`src/rtl/wb_port_arbiter.sv`:
```
// wb_port_arbiter
//   Shares the register-file write port between the MEM/WB pipeline latch and
//   the multi-cycle multiply/divide unit (MDU). The pipeline always wins. An
//   MDU result is parked in a one-entry buffer and written on a cycle where
//   the pipeline does not write. If the buffer loses STARVE_LIMIT cycles in a
//   row, the arbiter stalls the pipeline for one cycle and drains the buffer.
//
// Parameters
//   STARVE_LIMIT   consecutive lost cycles before a forced stall (1..15)
//
// Ports
//   clk            system clock, rising edge
//   rst            asynchronous active-high reset
//   pipe_regwrite  MEM/WB regwrite
//   pipe_write_reg MEM/WB destination register
//   pipe_wdata     MEM/WB writeback data
//   mdu_valid      MDU result valid
//   mdu_write_reg  MDU destination register
//   mdu_wdata      MDU result data
//   mdu_ready      buffer can accept an MDU result
//   stall_pipe     hold MEM/WB and all upstream stages this cycle
//   rf_we          register-file write enable (registered)
//   rf_waddr       register-file write address (registered)
//   rf_wdata       register-file write data (registered)
module wb_port_arbiter #(
  parameter int STARVE_LIMIT = 4
) (
  input  logic        clk,
  input  logic        rst,
  input  logic        pipe_regwrite,
  input  logic [4:0]  pipe_write_reg,
  input  logic [31:0] pipe_wdata,
  input  logic        mdu_valid,
  input  logic [4:0]  mdu_write_reg,
  input  logic [31:0] mdu_wdata,
  output logic        mdu_ready,
  output logic        stall_pipe,
  output logic        rf_we,
  output logic [4:0]  rf_waddr,
  output logic [31:0] rf_wdata
);

  typedef enum logic [1:0] {
    IDLE  = 2'd0,
    HOLD  = 2'd1,
    FORCE = 2'd2
  } state_t;

  localparam logic [4:0] LIMIT = 5'(STARVE_LIMIT);

  state_t      state_reg;
  logic [3:0]  wait_cnt_reg;
  logic [4:0]  buf_waddr_reg;
  logic [31:0] buf_wdata_reg;
  logic        rf_we_reg;
  logic [4:0]  rf_waddr_reg;
  logic [31:0] rf_wdata_reg;

  logic        pipe_req;
  logic        mdu_fire;
  logic [4:0]  wait_inc;

  // Writes to $0 are architecturally void, so they never count as a request.
  assign pipe_req = pipe_regwrite && (pipe_write_reg != 5'd0);
  assign mdu_fire = mdu_valid && mdu_ready;
  // One bit wider than the counter so the saturation check sees the carry.
  assign wait_inc = {1'b0, wait_cnt_reg} + 5'd1;

  assign mdu_ready  = (state_reg == IDLE) && !rst;
  assign stall_pipe = (state_reg == FORCE);
  assign rf_we      = rf_we_reg;
  assign rf_waddr   = rf_waddr_reg;
  assign rf_wdata   = rf_wdata_reg;

  always_ff @(posedge clk or posedge rst) begin
    if (rst) begin
      state_reg     <= IDLE;
      wait_cnt_reg  <= 4'd0;
      buf_waddr_reg <= 5'd0;
      buf_wdata_reg <= 32'd0;
      rf_we_reg     <= 1'b0;
      rf_waddr_reg  <= 5'd0;
      rf_wdata_reg  <= 32'd0;
    end else begin
      // Address/data hold their last value when nothing is written.
      rf_we_reg <= 1'b0;
      case (state_reg)
        IDLE: begin
          if (pipe_req) begin
            rf_we_reg    <= 1'b1;
            rf_waddr_reg <= pipe_write_reg;
            rf_wdata_reg <= pipe_wdata;
          end
          // No bypass: a captured result is written at the earliest one
          // cycle later. A captured $0 result is simply dropped.
          if (mdu_fire && (mdu_write_reg != 5'd0)) begin
            buf_waddr_reg <= mdu_write_reg;
            buf_wdata_reg <= mdu_wdata;
            wait_cnt_reg  <= 4'd0;
            state_reg     <= HOLD;
          end
        end

        HOLD: begin
          if (!pipe_req) begin
            rf_we_reg    <= 1'b1;
            rf_waddr_reg <= buf_waddr_reg;
            rf_wdata_reg <= buf_wdata_reg;
            wait_cnt_reg <= 4'd0;
            state_reg    <= IDLE;
          end else begin
            rf_we_reg    <= 1'b1;
            rf_waddr_reg <= pipe_write_reg;
            rf_wdata_reg <= pipe_wdata;
            if (pipe_write_reg == buf_waddr_reg) begin
              // The pipeline value is younger; the buffered one is dead.
              wait_cnt_reg <= 4'd0;
              state_reg    <= IDLE;
            end else if (wait_inc >= LIMIT) begin
              wait_cnt_reg <= 4'd0;
              state_reg    <= FORCE;
            end else begin
              wait_cnt_reg <= wait_inc[4] ? 4'hF : wait_inc[3:0];
            end
          end
        end

        FORCE: begin
          // Pipeline is stalled this cycle and re-presents MEM/WB next cycle,
          // so its inputs are ignored here.
          rf_we_reg    <= 1'b1;
          rf_waddr_reg <= buf_waddr_reg;
          rf_wdata_reg <= buf_wdata_reg;
          wait_cnt_reg <= 4'd0;
          state_reg    <= IDLE;
        end

        default: begin
          wait_cnt_reg <= 4'd0;
          state_reg    <= IDLE;
        end
      endcase
    end
  end

endmodule
```
`config.mk`:
```
export PLATFORM = ihp-sg13g2
export DESIGN_NAME = wb_port_arbiter
export DESIGN_NICKNAME = d
export VERILOG_FILES = /design/src/rtl/wb_port_arbiter.sv
export SDC_FILE = /design/constraint.sdc
export NUM_CORES = 1
export LEC_CHECK = 0
export BUFFER_PORTS_ARGS = -buffer_cell sg13g2_buf_4
export CAP_MARGIN = 20
export CORE_MARGIN = 20
export CORE_UTILIZATION = 45
export DETAILED_ROUTE_END_ITERATION = 10
export PLACE_DENSITY_LB_ADDON = 0.15
export SLEW_MARGIN = 25
export SYNTH_ARGS = -nofsm -noshare
export SYNTH_HDL_FRONTEND = slang
export SYNTH_SLANG_ARGS = --single-unit
```
`constraint.sdc`:
```
create_clock -name clk -period 2.1 [get_ports clk]
set_input_delay 0.21 -clock clk [delete_from_list [all_inputs] [get_ports clk]]
set_output_delay 0.21 -clock clk [all_outputs]
set_load 0.05 [all_outputs]
```
==> impl_metrics.json, run 1 <==
{
  "status": "finished, violations left",
  "violations": "max-fanout violations",
  "seq_total_area_yosys": 0.5921,
  "vias_in_the_first_global_route": 3119,
  "grt_antenna_before_repair": 0,
  "coreArea_sq_mm": 0.01406,
  "final_critical_period_ps": 1426,
  "die-area_sq_mm": 0.02577,
  "crit_start": "state_reg[1]",
  "synthesis.instances": 329,
  "critPathMostFrequentCell": "sg13g2_buf_1",
  "p_total_w": 0.003951,
  "cts_hold_repair.buffers": 0,
  "synth_area_sq_mm": 0.006537,
  "chipHeight_microns": 160.5,
  "cp_cell_sequence": "nor3_2 > nand2_1 > a21oi_2 > buf_1 > buf_1 > mux2_1",
  "routed_wl_microns": 14110,
  "synth_cell_type_count": 28,
  "cts_setup_buffers": 0,
  "synth_most_common_cell": "sg13g2_dfrbpq_1",
  "worstSkewPairLatency_ps": 330,
  "metal3_routed_length_microns": 6580,
  "crit_buf_inv": 2,
  "antenna_cells_inserted": 0,
  "area_share_of_the_largest_cell_type_after_synthesis": 0.5921,
  "max_freq_mhz": 701.1,
  "clk_skew_ps": 2.297,
  "power.leakage_nw": 409.0,
  "regToRegEndpoint": "buf_wdata_reg[12]",
  "post_cts_resize_count": 0,
  "syn_to_final_growth_pct": 32.28,
  "place_inst": 465,
  "dr_wl_metal4_microns": 149,
  "post_route_utilization": 0.6150,
  "finalWeightedCongestion": 0.5480,
  "critPathCaptureType": "flip-flop",
  "drive_gt1_frac": 0.2919,
  "rr_worst_depth": 6,
  "worst_path_max_delay_cell": "sg13g2_buf_1",
  "clkSinkCount": 79,
  "globalRouteTotalUtil": 0.07591,
  "startpoint_of_the_most_critical_register_to_register_path": "state_reg[1]",
  "tapCellCount": 0,
  "detailroute.via_count": 2916,
  "cap_viol_max_count": 0,
  "tritoncts.num_buffers": 17,
  "cts.clk_slew.worst_paths_ps": 30,
  "post_synth.cell_area_avg_sq_um": 19.87,
  "synthesis.nets": 407,
  "setup-tns-final_ps": 0,
  "slew_at_the_pin_closest_to_its_max_slew_limit_ps": 315.8,
  "cts_tree": "built",
  "synth.yosys.warnings": 1,
  "grt_remaining_overflow": 0,
  "root_buffer": "sg13g2_buf_4",
  "detail_route.drc_violations": 0,
  "slew_viol_final": 0,
  "worstPathRequired_ps": 2310,
  "fp-row-count": 31,
  "post_synth_most_frequent_cells": "sg13g2_dfrbpq_1 (79), sg13g2_mux2_1 (36), sg13g2_nor2_1 (36), sg13g2_nor3_1 (28), sg13g2_inv_1 (26)",
  "count_of_pins_on_the_block_boundary": 118,
  "finalSetupViolCount": 0,
  "numPortBuffers": 117,
  "power.ir.vdd_worst_mv": 6.149,
  "critical_path_max_stage_delay_ps": 240,
  "maximum_net_fanout_on_the_critical_path": 8,
  "initial_utilization": 0.4649,
  "detailed_place_hpwl_microns": 11360,
  "finalHoldViolations": 0,
  "crit_arrival_ps": 1630,
  "final_min_period_over_clock_period": 0.6793,
  "dieWidth_microns": 160.5,
  "post_synth_top_area_cell": "sg13g2_dfrbpq_1",
  "min_from": "mdu_wdata[22]",
  "post_layout_cell_count": 483,
  "crit_cells": 6,
  "rsz0062_at_grt": "no",
  "hold_path_depth": 2,
  "ctsHtreeMaxLevel": 4,
  "final_net_count": 562,
  "timing.setup.critical_path_class": "reg -> reg",
  "p_per_area_mw_per_mm2": 456.9,
  "first_pass_grt_wire_length_microns": 21760,
  "maxSlewHeadroom": 0.8740,
  "cts-root-to-sink-buffers": 2,
  "viasPerCell": 6.037,
  "antenna_left": 0,
  "routedLengthmetal2_microns": 7379,
  "hold_path_class": "in -> reg",
  "start_kind": "flip-flop",
  "drt_pass1_iterations": 4,
  "routedWlPerCell_microns": 29.21,
  "postSynth.topFlopCell": "sg13g2_dfrbpq_1",
  "detailedRoute.firstIterationViolations": 149,
  "critical-path-top-delay-family": "buffers and inverters",
  "largest_net_degree_at_the_start_of_global_routing": 17,
  "timing.reg2reg.setup_slack_ps": 670,
  "synth-seq-cells": 79,
  "worst_setup_path_endpoint": "buf_wdata_reg[12]",
  "synth.top_cells.by_area": "sg13g2_dfrbpq_1 (59%), sg13g2_mux2_1 (10%), sg13g2_nor2_1 (4.0%), sg13g2_nor3_1 (3.9%), sg13g2_a22oi_1 (3.8%)",
  "fanout_violations": 1
}
through the flow:
step / setup slack (ps) / area (sq um) / hold WS (ps)
final: 673.6 / 8647 / 71.61
after global routing: 539.7 / 8647 / 34.43
after CTS: 654.8 / 8647 / 55.85
after detailed placement: 522.5 / 8250 / 293.2
after global placement: 627.3 / 8250 / 290.9
after floorplan: 310.9 / 6537 / 285.8
per-layer routing:
| layer | global-route usage | up-vias | part of all wire |
|---|---|---|---|
| Metal5 | 0 | - | 0 |
| Metal2 | 0.1878 | 1351 | 0.52 |
| Metal3 | 0.1233 | 30 | 0.47 |
| Metal4 | 0 | 0 | 0.011 |
| Metal1 | - | 1535 | - |
power by group:
group	internal, W	total [W]	switching (W)
combinational	0.000293	0.000616	0.000322
sequential	0.00230	0.00239	0.0000942
clock	0.000574	0.000944	0.000369
layout make-up:
type / instances / area, sq um
multi-input cells: 204 / 2255
clock buffers: 17 / 391.9
flip-flops and latches: 79 / 3870
repair buffers: 156 / 1983
inverters: 26 / 141.5
fillers: 701 / 5414
clock inverters: 1 / 5.443
cell families (layout without fill, tap and decap cells):
logic type,Yosys count,count (layout),synth area share
XOR/XNOR,5,5,0.01110
multiplexers,36,36,0.09993
AO/OA/AOI/OAI,57,57,0.08980
flip-flops,79,79,0.5921
AND/OR/NAND/NOR,106,106,0.1441
buffers and inverters,46,200,0.06301
worst min path at each step:
| stage | to | slack [ps] |
|---|---|---|
| finish | buf_wdata_reg[22] | 70 |
| CTS | buf_wdata_reg[30] | 60 |
| global placement | rf_wdata[12] | 290 |
| global route | buf_wdata_reg[30] | 30 |
| detailed placement | rf_wdata[9] | 290 |
| floorplan | state_reg[1] | 290 |
cell usage in the layout, fill, tap and decap left out:
cell type / n
sg13g2_nand3_1: 6
sg13g2_mux2_1: 36
sg13g2_nor3_2: 1
sg13g2_nand4_1: 2
sg13g2_dfrbpq_1: 79
sg13g2_or2_1: 2
sg13g2_a21oi_1: 3
sg13g2_a22oi_1: 23
sg13g2_nand3b_1: 3
sg13g2_a21o_2: 1
sg13g2_nor2b_1: 2
sg13g2_nor4_1: 15
sg13g2_a21oi_2: 3
sg13g2_nor2_2: 1
sg13g2_xnor2_1: 5
sg13g2_or4_1: 1
sg13g2_a21o_1: 2
sg13g2_buf_1: 38
sg13g2_nand2_1: 6
sg13g2_o21ai_1: 25
sg13g2_buf_4: 118
sg13g2_nor3_1: 28
sg13g2_inv_1: 27
sg13g2_nand2b_1: 2
sg13g2_buf_2: 1
sg13g2_buf_8: 16
sg13g2_and2_1: 1
sg13g2_nor2_1: 36
(Power assumes the default switching activity.)
==> run 2: changes to the inputs <==
==> constraint.sdc (replaced) <==
create_clock -name clk -period 1.4 [get_ports clk]
set_input_delay 0.14 -clock clk [delete_from_list [all_inputs] [get_ports clk]]
set_output_delay 0.14 -clock clk [all_outputs]
set_load 0.05 [all_outputs]
==> run 2 against run 1 <==
Hold slack lost 54 ps. Largest cell class unchanged. The flow still finishes with violations (max-fanout violations). Total power grew 54%. Final area grew 11%. Utilization grew 6.8 points. Sequential share of layout area shrank 4.4 points. Die area is the same. Cell count grew 11%. Global-route usage grew 0.43 points. Sequential power grew 50%. Wire length grew 6.1%.
==> impl_metrics.json, run 2 (synthesized netlist as in run 1, its figures left out) <==
{
  "slew_at_the_pin_closest_to_its_max_slew_limit_ps": 308.7,
  "maxSlewHeadroom": 0.8769,
  "detailed_place_hpwl_microns": 11390,
  "grt_remaining_overflow": 0,
  "antenna_cells_inserted": 0,
  "worstPathRequired_ps": 1260,
  "final_critical_period_ps": 1313,
  "top_usage_layer": "Metal2",
  "final_common_cell": "sg13g2_buf_4",
  "cts_setup_buffers": 0,
  "status": "finished, violations left",
  "drt_pass1_iterations": 4,
  "clk_skew_ps": 6.457,
  "rr_worst_depth": 6,
  "detail_route.drc_violations": 0,
  "globalRouteTotalUtil": 0.08024,
  "root_buffer": "sg13g2_buf_4",
  "critPathMostFrequentCell": "sg13g2_buf_1",
  "fanout_violations": 1,
  "violations": "max-fanout violations",
  "cap_viol_max_count": 0,
  "start_kind": "flip-flop",
  "antenna_left": 0,
  "max_freq_mhz": 761.6,
  "multi_input_area_sq_mm": 0.002263,
  "power.leakage_nw": 372.4,
  "min_from": "pipe_write_reg[2]",
  "post_route_utilization": 0.6828,
  "drive_gt1_frac": 0.2924,
  "regToRegEndpoint": "buf_wdata_reg[18]",
  "rsz0062_at_grt": "no",
  "finalSetupViolCount": 0,
  "gr-usage-metal2": 0.2115,
  "first_pass_grt_wire_length_microns": 22980,
  "tritoncts.num_buffers": 17,
  "grt_util_metal3": 0.1203,
  "ctsHtreeMaxLevel": 4,
  "chipHeight_microns": 160.5,
  "timing.setup.critical_path_class": "reg -> out",
  "finalWeightedCongestion": 0.5405,
  "viasPerCell": 5.721,
  "vias_in_the_first_global_route": 3291,
  "hold_path_class": "in -> reg",
  "slew_viol_final": 0,
  "detailroute.via_count": 3072,
  "coreArea_sq_mm": 0.01406,
  "crit_arrival_ps": 1170,
  "fp-row-count": 31,
  "numPortBuffers": 117,
  "clkSinkCount": 79,
  "layout.area.seq_sq_mm": 0.003870,
  "grt_use_metal4": 0,
  "maximum_net_fanout_on_the_critical_path": 7,
  "cp_cell_sequence": "buf_1 > nor2b_2 > buf_1 > buf_4",
  "count_of_pins_on_the_block_boundary": 118,
  "setup-tns-final_ps": 0,
  "tapCellCount": 0,
  "routed_wl_microns": 14970,
  "worstSkewPairLatency_ps": 340,
  "final_min_period_over_clock_period": 0.9379,
  "critical_path_max_stage_delay_ps": 250,
  "power.ir.vdd_worst_mv": 15.86,
  "cts_tree": "built",
  "routedWlPerCell_microns": 27.88,
  "place_inst": 466,
  "p_per_area_mw_per_mm2": 631.7,
  "dieWidth_microns": 160.5,
  "layout_common_cells": "sg13g2_buf_4 (119), sg13g2_dfrbpq_1 (79), sg13g2_dlygate4sd3_1 (53)",
  "detailedRoute.firstIterationViolations": 163,
  "initial_utilization": 0.4649,
  "grt_antenna_before_repair": 0,
  "startpoint_of_the_most_critical_register_to_register_path": "state_reg[0]",
  "largest_net_degree_at_the_start_of_global_routing": 17,
  "n_fill_cell": 626,
  "cts-root-to-sink-buffers": 2,
  "worst_path_max_delay_cell": "sg13g2_dfrbpq_1",
  "hold_endpoint": "rf_waddr[2]",
  "finalHoldViolations": 0,
  "timing.reg2reg.setup_slack_ps": 160,
  "p_total_w": 0.006065,
  "hold_path_depth": 3,
  "post_layout_cell_count": 537,
  "die-area_sq_mm": 0.02577,
  "final.hold.worst_slack_ps": 17.68,
  "final_net_count": 616,
  "cts.clk_slew.worst_paths_ps": 30,
  "critPathCaptureType": "primary output",
  "syn_to_final_growth_pct": 46.88
}
-- run 2: layout make-up --
| class | count | area share |
|---|---|---|
| multi-input cells | 204 | 0.2356 |
| clock buffers | 17 | 0.04082 |
| repair buffers | 210 | 0.3050 |
| flip-flops and latches | 79 | 0.4031 |
| clock inverters | 1 | 0.0005669 |
| inverters | 26 | 0.01493 |
-- run 2: how the worst max path moves through the flow --
stage / end / start / slack (ps) / depth (start not counted)
floorplan: buf_wdata_reg[13] / state_reg[0] / 50 / 7
global placement: rf_wdata[22] / pipe_write_reg[4] / 110 / 8
detailed placement: rf_wdata[25] / pipe_write_reg[4] / 0.9 / 8
CTS: stall_pipe / state_reg[1] / 30 / 4
global route: stall_pipe / state_reg[1] / 7 / 4
finish: stall_pipe / state_reg[1] / 90 / 4
-- run 2: timing repair --
| action | in CTS | in global routing |
|---|---|---|
| endpoints found under the setup margin | 0 | 1 |
| gates resized for setup | 0 | 2 |
| endpoints found under the hold margin | 49 | 3 |
| hold buffers | 50 | 3 |
-- run 2: report_power, final --
group | switching (W) | total (W) | internal (W)
Sequential | 0.000144 | 0.00359 | 0.00345
Clock | 0.000579 | 0.00144 | 0.000863
Combinational | 0.000503 | 0.00103 | 0.000531
-- run 2: through the flow --
stage               instance area (sq um)  setup WS [ps]
floorplan                            6539          48.82
global placement                     8332          107.0
detailed placement                   8332         0.8837
CTS                                  9546          27.90
global route                         9602          6.640
finish                               9602          86.96
-- run 2: critical path: cells and delay by family, from the launching register on --
family,cells,cell delay [ps]
buffers and inverters,3,420
flip-flops,1,250
AND/OR/NAND/NOR,1,170
-- run 2: per-layer routing --
metal,wire [microns],vias up
Metal3,6562,48
Metal4,229,0
Metal1,-,1641
Metal5,0,-
Metal2,8181,1383
==> run 3: changes to the inputs <==
--- a/config.mk
+++ b/config.mk
@@ -11,6 +11,7 @@
 export CORE_UTILIZATION = 45
 export DETAILED_ROUTE_END_ITERATION = 10
 export PLACE_DENSITY_LB_ADDON = 0.15
+export REMOVE_ABC_BUFFERS = 1
 export SLEW_MARGIN = 25
 export SYNTH_ARGS = -nofsm -noshare
 export SYNTH_HDL_FRONTEND = slang
==> run 3 against run 2 <==
The flow still finishes with violations (max-fanout violations). Register-to-register slack worse by 20 ps. Cell count down 0.37%. Final area down 0.40%. Die area unchanged. Clock skew down 2.8 ps. Critical endpoint is now buf_wdata_reg[31].
==> impl_metrics.json, run 3 (synthesized netlist as in run 1, its figures left out) <==
{
  "hold_path_class": "in -> reg",
  "die-area_sq_mm": 0.02577,
  "regToRegEndpoint": "buf_wdata_reg[31]",
  "cts-root-to-sink-buffers": 2,
  "dieWidth_microns": 160.5,
  "post_cts_resize_count": 0,
  "critPathCaptureType": "flip-flop",
  "largest_net_degree_at_the_start_of_global_routing": 17,
  "combPwrFrac": 0.170,
  "antenna_cells_inserted": 0,
  "finalHoldViolations": 0,
  "fp-row-count": 31,
  "initial_utilization": 0.4649,
  "crit_buf_inv": 2,
  "grt_remaining_overflow": 0,
  "worst_path_max_delay_cell": "sg13g2_dfrbpq_1",
  "grt_antenna_before_repair": 0,
  "routed_wl_microns": 14900,
  "coreArea_sq_mm": 0.01406,
  "detailed_place_hpwl_microns": 11510,
  "status": "finished, violations left",
  "cts.clk_slew.worst_paths_ps": 30,
  "worstSkewPairLatency_ps": 330,
  "clk_skew_ps": 3.613,
  "first_pass_grt_wire_length_microns": 22740,
  "root_buffer": "sg13g2_buf_4",
  "maxSlewHeadroom": 0.8654,
  "finalSetupViolCount": 0,
  "critical-path-top-delay-family": "buffers and inverters",
  "n_fill_cell": 634,
  "multi_input_area_sq_mm": 0.002255,
  "p_total_w": 0.006053,
  "final_min_period_over_clock_period": 0.9008,
  "timing.reg2reg.setup_slack_ps": 140,
  "slew_viol_final": 0,
  "hold_path_depth": 3,
  "vias_in_the_first_global_route": 3237,
  "viasPerCell": 5.649,
  "tritoncts.num_buffers": 17,
  "placed_cell_area_sq_mm": 0.008350,
  "swShare": 0.2013,
  "detailroute.via_count": 3022,
  "p_per_area_mw_per_mm2": 632.9,
  "tapCellCount": 0,
  "crit_start": "state_reg[1]",
  "final_common_cell": "sg13g2_buf_4",
  "detail_route.drc_violations": 0,
  "clkSinkCount": 79,
  "chipHeight_microns": 160.5,
  "max_freq_mhz": 792.9,
  "startpoint_of_the_most_critical_register_to_register_path": "state_reg[1]",
  "ctsHtreeMaxLevel": 4,
  "p_int_w": 0.004834,
  "power.ir.vdd_worst_mv": 7.064,
  "start_kind": "flip-flop",
  "power.leakage_nw": 373.1,
  "min_from": "pipe_wdata[6]",
  "final_critical_period_ps": 1261,
  "syn_to_final_growth_pct": 46.29,
  "drive_gt1_frac": 0.2879,
  "finalInstanceArea_sq_mm": 0.009564,
  "drt_pass1_iterations": 4,
  "fin_ws_ps": 138.8,
  "cp_cell_sequence": "nor3_2 > nand2_1 > a21oi_2 > buf_2 > buf_4 > mux2_1",
  "detailedRoute.firstIterationViolations": 146,
  "share_clk_of_total_power": 0.236,
  "routedWlPerCell_microns": 27.85,
  "p_switching_w": 0.001218,
  "globalRouteTotalUtil": 0.07932,
  "numPortBuffers": 117,
  "hold_endpoint": "rf_wdata[6]",
  "violations": "max-fanout violations",
  "worstPathRequired_ps": 1620,
  "critical_path_max_stage_delay_ps": 260,
  "rr_worst_depth": 6,
  "finalWeightedCongestion": 0.5722,
  "timing.setup.critical_path_class": "reg -> reg",
  "crit_arrival_ps": 1480,
  "cap_viol_max_count": 0,
  "layout_common_cells": "sg13g2_buf_4 (124), sg13g2_dfrbpq_1 (79), sg13g2_dlygate4sd3_1 (50)",
  "cts_tree": "built",
  "slew_at_the_pin_closest_to_its_max_slew_limit_ps": 337.5,
  "pwr-share-seq": 0.594,
  "layout.area.seq_sq_mm": 0.003870,
  "count_of_pins_on_the_block_boundary": 118,
  "antenna_left": 0,
  "maximum_net_fanout_on_the_critical_path": 8,
  "rsz0062_at_grt": "no",
  "place_ws_ps": 23.43,
  "final_net_count": 614,
  "fanout_violations": 1
}
-- run 3: area by class of cell --
class,instances,area share
inverter,26,0.01480
timing repair buffer,208,0.3032
clock inverter,1,0.0005692
multi-input combinational,204,0.2358
sequential,79,0.4047
clock buffer,17,0.04098
-- run 3: stage by stage --
| step | hold WS, ps | std cells | util | TNS (ps) |
|---|---|---|---|---|
| after floorplan | 238.8 | 309 | - | -50550 |
| after CTS | 0.9055 | 525 | 0.6685 | 0 |
| after detailed placement | 293.5 | 467 | 0.5938 | 0 |
| after global routing | 0.4842 | 535 | 0.6801 | 0 |
| final | 5.168 | 535 | 0.6801 | 0 |
| after global placement | 291.8 | 467 | 0.5938 | 0 |
-- run 3: worst max-delay path by stage --
stage / end / depth (start not counted)
2_1_floorplan: buf_waddr_reg[0] / 4
3_3_place_gp: rf_wdata[6] / 8
3_5_place_dp: rf_wdata[10] / 8
4_1_cts: buf_wdata_reg[31] / 6
5_1_grt: buf_wdata_reg[20] / 6
6_report: buf_wdata_reg[31] / 6
-- run 3: worst register-to-register path, stage delays in order, from the launching register on --
cell	delay, ps
sg13g2_dfrbpq_1	260
sg13g2_nor3_2	170
sg13g2_nand2_1	90
sg13g2_a21oi_2	110
sg13g2_buf_2	170
sg13g2_buf_4	170
sg13g2_mux2_1	180
-- run 3: timing repair --
| item | 4_1_cts | 5_1_grt |
|---|---|---|
| hold endpoints to repair | 39 | 10 |
| setup buffers | 0 | 0 |
| hold buffers | 40 | 10 |
-- run 3: layer usage --
layer / track usage / share of wire / up-vias / routed length (microns)
Metal1: - / - / 1633 / -
Metal5: 0 / 0 / - / 0
Metal3: 0.1211 / 0.43 / 44 / 6333
Metal4: 0.0003516 / 0.013 / 0 / 190
Metal2: 0.2059 / 0.56 / 1345 / 8375
-- run 3: power groups by stage --
stage,Sequential [W],Clock (W),Combinational (W)
floorplan,0.00381,0,0.000319
global route,0.00363,0.00153,0.00110
finish,0.00359,0.00143,0.00103
CTS,0.00360,0.00145,0.00102
global placement,0.00362,0,0.000928
detailed placement,0.00362,0,0.000945
